### src/rtl/mul_unit_seq.sv
// Sequential shift-add RV32M multiplier (MUL/MULH/MULHSU/MULHU).
// One add-and-shift per cycle on operand magnitudes; the sign is applied once at the end.
module mul_unit_seq #(
  parameter int WIDTH = 32
) (
  input  logic             clk,
  input  logic             rst,
  input  logic             Start,
  input  logic [2:0]       Funct3,
  input  logic [WIDTH-1:0] SrcA,
  input  logic [WIDTH-1:0] SrcB,
  output logic [WIDTH-1:0] Result,
  output logic             Busy,
  output logic             Done,
  output logic [1:0]       State_o
);

  localparam int CW = (WIDTH > 1) ? $clog2(WIDTH) : 1;

  typedef enum logic [1:0] {
    IDLE = 2'd0,
    CALC = 2'd1,
    SIGN = 2'd2,
    DONE = 2'd3
  } state_t;

  state_t             state, state_nxt;
  logic [2:0]         f3;
  logic [WIDTH-1:0]   mcand, mplr;
  logic [2*WIDTH-1:0] prod;
  logic               neg;
  logic [CW-1:0]      cnt;
  logic [WIDTH-1:0]   result_q;

  logic               neg_a, neg_b;
  logic [WIDTH-1:0]   abs_a, abs_b;
  logic [WIDTH:0]     sum;
  logic [2*WIDTH-1:0] prod_signed;
  logic [WIDTH-1:0]   word_sel;

  // Operand preparation from the live inputs; only consumed on the start edge.
  // MUL is treated as signed because its low word does not depend on signedness.
  always_comb begin
    neg_a = SrcA[WIDTH-1] && (Funct3 == 3'b000 || Funct3 == 3'b001 || Funct3 == 3'b010);
    neg_b = SrcB[WIDTH-1] && (Funct3 == 3'b000 || Funct3 == 3'b001);
    abs_a = neg_a ? -SrcA : SrcA;
    abs_b = neg_b ? -SrcB : SrcB;
  end

  assign sum         = {1'b0, prod[2*WIDTH-1:WIDTH]} + (mplr[0] ? {1'b0, mcand} : '0);
  assign prod_signed = neg ? -prod : prod;

  // NOTE: every always_comb output gets a default first so no path leaves it unassigned (no latch).
  always_comb begin
    word_sel = '0;
    case (f3)
      3'b000:                 word_sel = prod_signed[WIDTH-1:0];
      3'b001, 3'b010, 3'b011: word_sel = prod_signed[2*WIDTH-1:WIDTH];
      default:                word_sel = '0;
    endcase
  end

  always_comb begin
    state_nxt = state;
    case (state)
      IDLE: if (Start) state_nxt = CALC;
      CALC: if (cnt == CW'(WIDTH - 1)) state_nxt = SIGN;
      SIGN: state_nxt = DONE;
      DONE: state_nxt = IDLE;
      default: state_nxt = IDLE;
    endcase
  end

  // NOTE: sequential state uses non-blocking assignments so all registers update from pre-edge values.
  always_ff @(posedge clk or negedge rst) begin
    if (!rst) begin
      state    <= IDLE;
      f3       <= '0;
      mcand    <= '0;
      mplr     <= '0;
      prod     <= '0;
      neg      <= 1'b0;
      cnt      <= '0;
      result_q <= '0;
    end else begin
      state <= state_nxt;
      case (state)
        IDLE: if (Start) begin
          f3    <= Funct3;
          mcand <= abs_a;
          mplr  <= abs_b;
          neg   <= neg_a ^ neg_b;
          prod  <= '0;
          cnt   <= '0;
        end
        CALC: begin
          // Shift {carry, product} right, bringing the adder carry into the top bit.
          prod <= {sum, prod[WIDTH-1:1]};
          mplr <= mplr >> 1;
          cnt  <= cnt + CW'(1);
        end
        SIGN: result_q <= word_sel;
        default: ;
      endcase
    end
  end

  assign Result  = result_q;
  assign Busy    = (state == CALC) || (state == SIGN);
  assign Done    = (state == DONE);
  assign State_o = state;

endmodule

### config.mk
export PLATFORM = asap7
export DESIGN_NAME = mul_unit_seq
export DESIGN_NICKNAME = d
export VERILOG_FILES = /design/src/rtl/mul_unit_seq.sv
export SDC_FILE = /design/constraint.sdc
export NUM_CORES = 1
export LEC_CHECK = 0
export BUFFER_PORTS_ARGS = -buffer_cell BUFx2_ASAP7_75t_R
export CAP_MARGIN = 5
export CORE_UTILIZATION = 66
export CORNER = BC
export DETAILED_ROUTE_END_ITERATION = 6
export HOLD_SLACK_MARGIN = 3.0
export PLACE_DENSITY_LB_ADDON = 0.08
export SLEW_MARGIN = 0
export SYNTH_ARGS = -nofsm -noshare
export SYNTH_HDL_FRONTEND = slang
export SYNTH_SLANG_ARGS = --single-unit
export TNS_END_PERCENT = 30
### constraint.sdc
# times in ps, capacitances in fF
create_clock -name clk -period 770 [get_ports clk]
set_clock_uncertainty 20 [all_clocks]
set_input_delay 77 -clock clk [delete_from_list [all_inputs] [get_ports clk]]
set_output_delay 77 -clock clk [all_outputs]
set_load 5 [all_outputs]
==> out/metrics.csv <==
metric,value,unit
syn-instance-count,1456,
cts_inserted_buffers,17,
synthFlopType,DFFASRHQNx1,
worstSkewPairLatency,67,ps
syn_avg_cell_area,0.138,sq um
clockBufferDepth,2,
nets,1707,
grt_pass1_vias,13100,
grt_pass1_wl,6630,microns
place_congestion,0.603,
io_buffer_count,105,
grtUsageTotal,13.2,%
hold_violations,0,
tightestPinTransition,398,ps
die-area,378,sq um
intPower,1.72,mW
r2r_start,mplr[0],
drive_above_1_share,37.8,%
grt.overflow.total,0,
slew_violations,54,
ys_warn_count,1,
crit_fanout,83,
dieWidth,19.4,microns
clock.fmax,2.09,GHz
clkTransAtPathRegs,15,ps
rr_endpoint,prod[59],
ys_top_cells_by_count,"171 x DFFASRHQNx1, 120 x OA21x2, 117 x BUFx2, 106 x XNOR2x2, 104 x INVx1",
power_leakage,121,nW
rr_worst_depth,12,
root_buffer,BUFx4,
post_drt_wl_per_cell,2.35,microns
slew_headroom,-24.5,%
synth_top_cell_by_area,DFFASRHQNx1,
post-route-min-period,478,ps
syn2layout_area_growth,8.27,%
cp_data_required_time,810,ps
die_h,19.4,microns
vias,14900,
ant_nets,0,
status,"finished, violations left",
cts_setup_buffers,0,
yosysSeqAreaShare,32.3,%
netlist_area,201,sq um
synth_top_cell_area_share,32.3,%
cp-start-kind,flip-flop,
drtIter0Drc,435,
hold_end,f3[0],
worstHoldPathType,input port to flip-flop,
cap_violations,0,
violations,max-slew violations,
async_reset_ff_share,100,%
fin_setup_tns,0,ps
switching_share,43.3,%
hold_depth,2,
cp-end-kind,flip-flop,
first_pass_iters,4,
cts.htree.levels,4,
power_frac_seq,24.3,%
core_area,300,sq um
netlist-cell-type-count,39,
synth.most_common_cell,DFFASRHQNx1,
fp-row-count,64,
pin_count,106,
grt_start_max_net_pins,122,
setup_viol,0,
drc,0,
fin_crit_sh,62.0,%
initial_utilization,66.8,%
num_antenna_cells,0,
p_sw,1.31,mW
rsz0062_at_grt,no,
final_util,72.4,%
regToRegSetupSlack,292,ps
route.final.wire_length,4170,microns
synth_area_leaders,"DFFASRHQNx1 32%, XNOR2x2 8.5%, OA21x2 6.1%",
power_density,14000,mW/mm^2
vias_per_cell,8.36,
clock_power_share,10.3,%
cp.arrival,518,ps
combPwrFrac,65.4,%
hpwl,3160,microns
cts_tree,built,
clkSinkCount,171,
irDropWorstVdd,5240,uV
path_class,flip-flop to flip-flop,
ys_ff_latch,171,
min_from,Funct3[0],
cts_resized,0,
## cell families (layout without fill, tap and decap cells)
logic type / Yosys count / count (layout) / share of synthesized area [%]
xor+xnor: 167 / 167 / 13.3
buf+inv: 225 / 248 / 6.69
other cells: 1 / 171 / 0.0218
compound gates: 451 / 451 / 26.8
fa+ha+maj: 20 / 20 / 1.34
simple gates: 421 / 421 / 19.5
flops: 171 / 171 / 32.3
## per-stage QoR
| step | setup slack (ps) | area, sq um | hold WS [ps] | cells | total power, mW |
|---|---|---|---|---|---|
| global route | 314 | 217 | 3.62 | 1777 | 3.11 |
| finish | 292 | 217 | 5.82 | 1777 | 3.03 |
| detailed placement | 356 | 211 | 17.6 | 1744 | 2.70 |
| floorplan | 352 | 208 | 16.3 | 1626 | 2.51 |
| CTS | 338 | 217 | 4.35 | 1777 | 3.01 |
| global placement | 361 | 211 | 17.2 | 1744 | 2.68 |
## power groups by stage
stage                     Sequential (mW)  Clock, mW  Combinational (mW)
after CTS                           0.733      0.313                1.97
final                               0.739      0.312                1.98
after global routing                0.747      0.324                2.04
after global placement              0.737          0                1.95
after detailed placement            0.740          0                1.96
after floorplan                     0.613          0                1.90
## critical path, stage by stage (launching register included)
cell	delay, ps
DFFASRHQNx1	43
BUFx6f	21
OR3x1	61
INVx1	15
FAx1	26
AO22x1	29
OR3x1	25
AO211x2	21
OA211x2	26
OA21x2	23
OR4x1	35
AND5x1	24
OR3x1	19
## worst max-delay path by stage
stage | startpoint | to | slack (ps) | cells after the start
floorplan | mplr[0] | prod[59] | 352 | 15
global placement | mplr[0] | prod[59] | 361 | 12
detailed placement | mplr[0] | prod[59] | 356 | 12
CTS | State_o[0] | Busy | 338 | 4
global route | State_o[0] | Busy | 314 | 4
finish | mplr[0] | prod[59] | 292 | 12
## flip-flops by register name, indices dropped and copies added (netlist names)
| signal | flops |
|---|---|
| Result | 32 |
| mplr | 32 |
| neg | 1 |
| cnt | 5 |
| prod | 64 |
| f3 | 3 |
| mcand | 32 |
| State_o | 2 |
## cell type report
cell class / count / area, sq um
Tap cell: 128 / 3.73
Sequential cell: 171 / 64.8
Tie cell: 171 / 7.48
Clock buffer: 23 / 4.55
Fill cell: 1621 / 83.0
Timing Repair Buffer: 112 / 8.38
Clock inverter: 9 / 1.31
Inverter: 104 / 4.55
Multi-Input combinational cell: 1059 / 123
## cell usage in the layout (no fill, tap or decap), types with 4 or more instances in the layout
master       instances
AND5x1              22
BUFx10              16
OAI22x1             53
MAJx2               19
XOR2x2              60
AO32x1              31
DFFASRHQNx1        171
BUFx12               4
AND2x2              66
NOR2x1              52
AO222x2             13
AO31x2               6
AO221x1             22
XNOR2x2            106
BUFx2              106
OA31x2               5
NAND3x1              5
AOI21x1             15
NOR3x1               4
INVx1              104
AND4x1              42
OAI21x1             38
OA222x2             11
NAND2x1             56
AOI211x1             8
AND3x1              51
OR3x1               51
TIEHIx1            171
OR5x1                5
OR4x1               20
AO21x1              98
OA22x2               6
BUFx3                5
OA211x2             18
OA21x2             120
OR2x2               45
## per-layer routing
layer | share of wire [%] | wire (microns) | GRT usage [%] | vias to the layer above
M7 | 0 | 0 | 0 | -
M6 | 0 | 0 | 0 | 0
M5 | 2.0 | 82 | 2.34 | 0
M4 | 14 | 564 | 3.82 | 86
M3 | 48 | 2020 | 26.0 | 1158
M2 | 36 | 1500 | 32.7 | 8204
M1 | - | - | - | 5406
## repair_timing
item	in CTS	in global routing
hold buffers	1	0
endpoints found under the hold margin	7	0
endpoints found under the setup margin	0	0
Note: power is estimated with default switching activity, not from simulation.
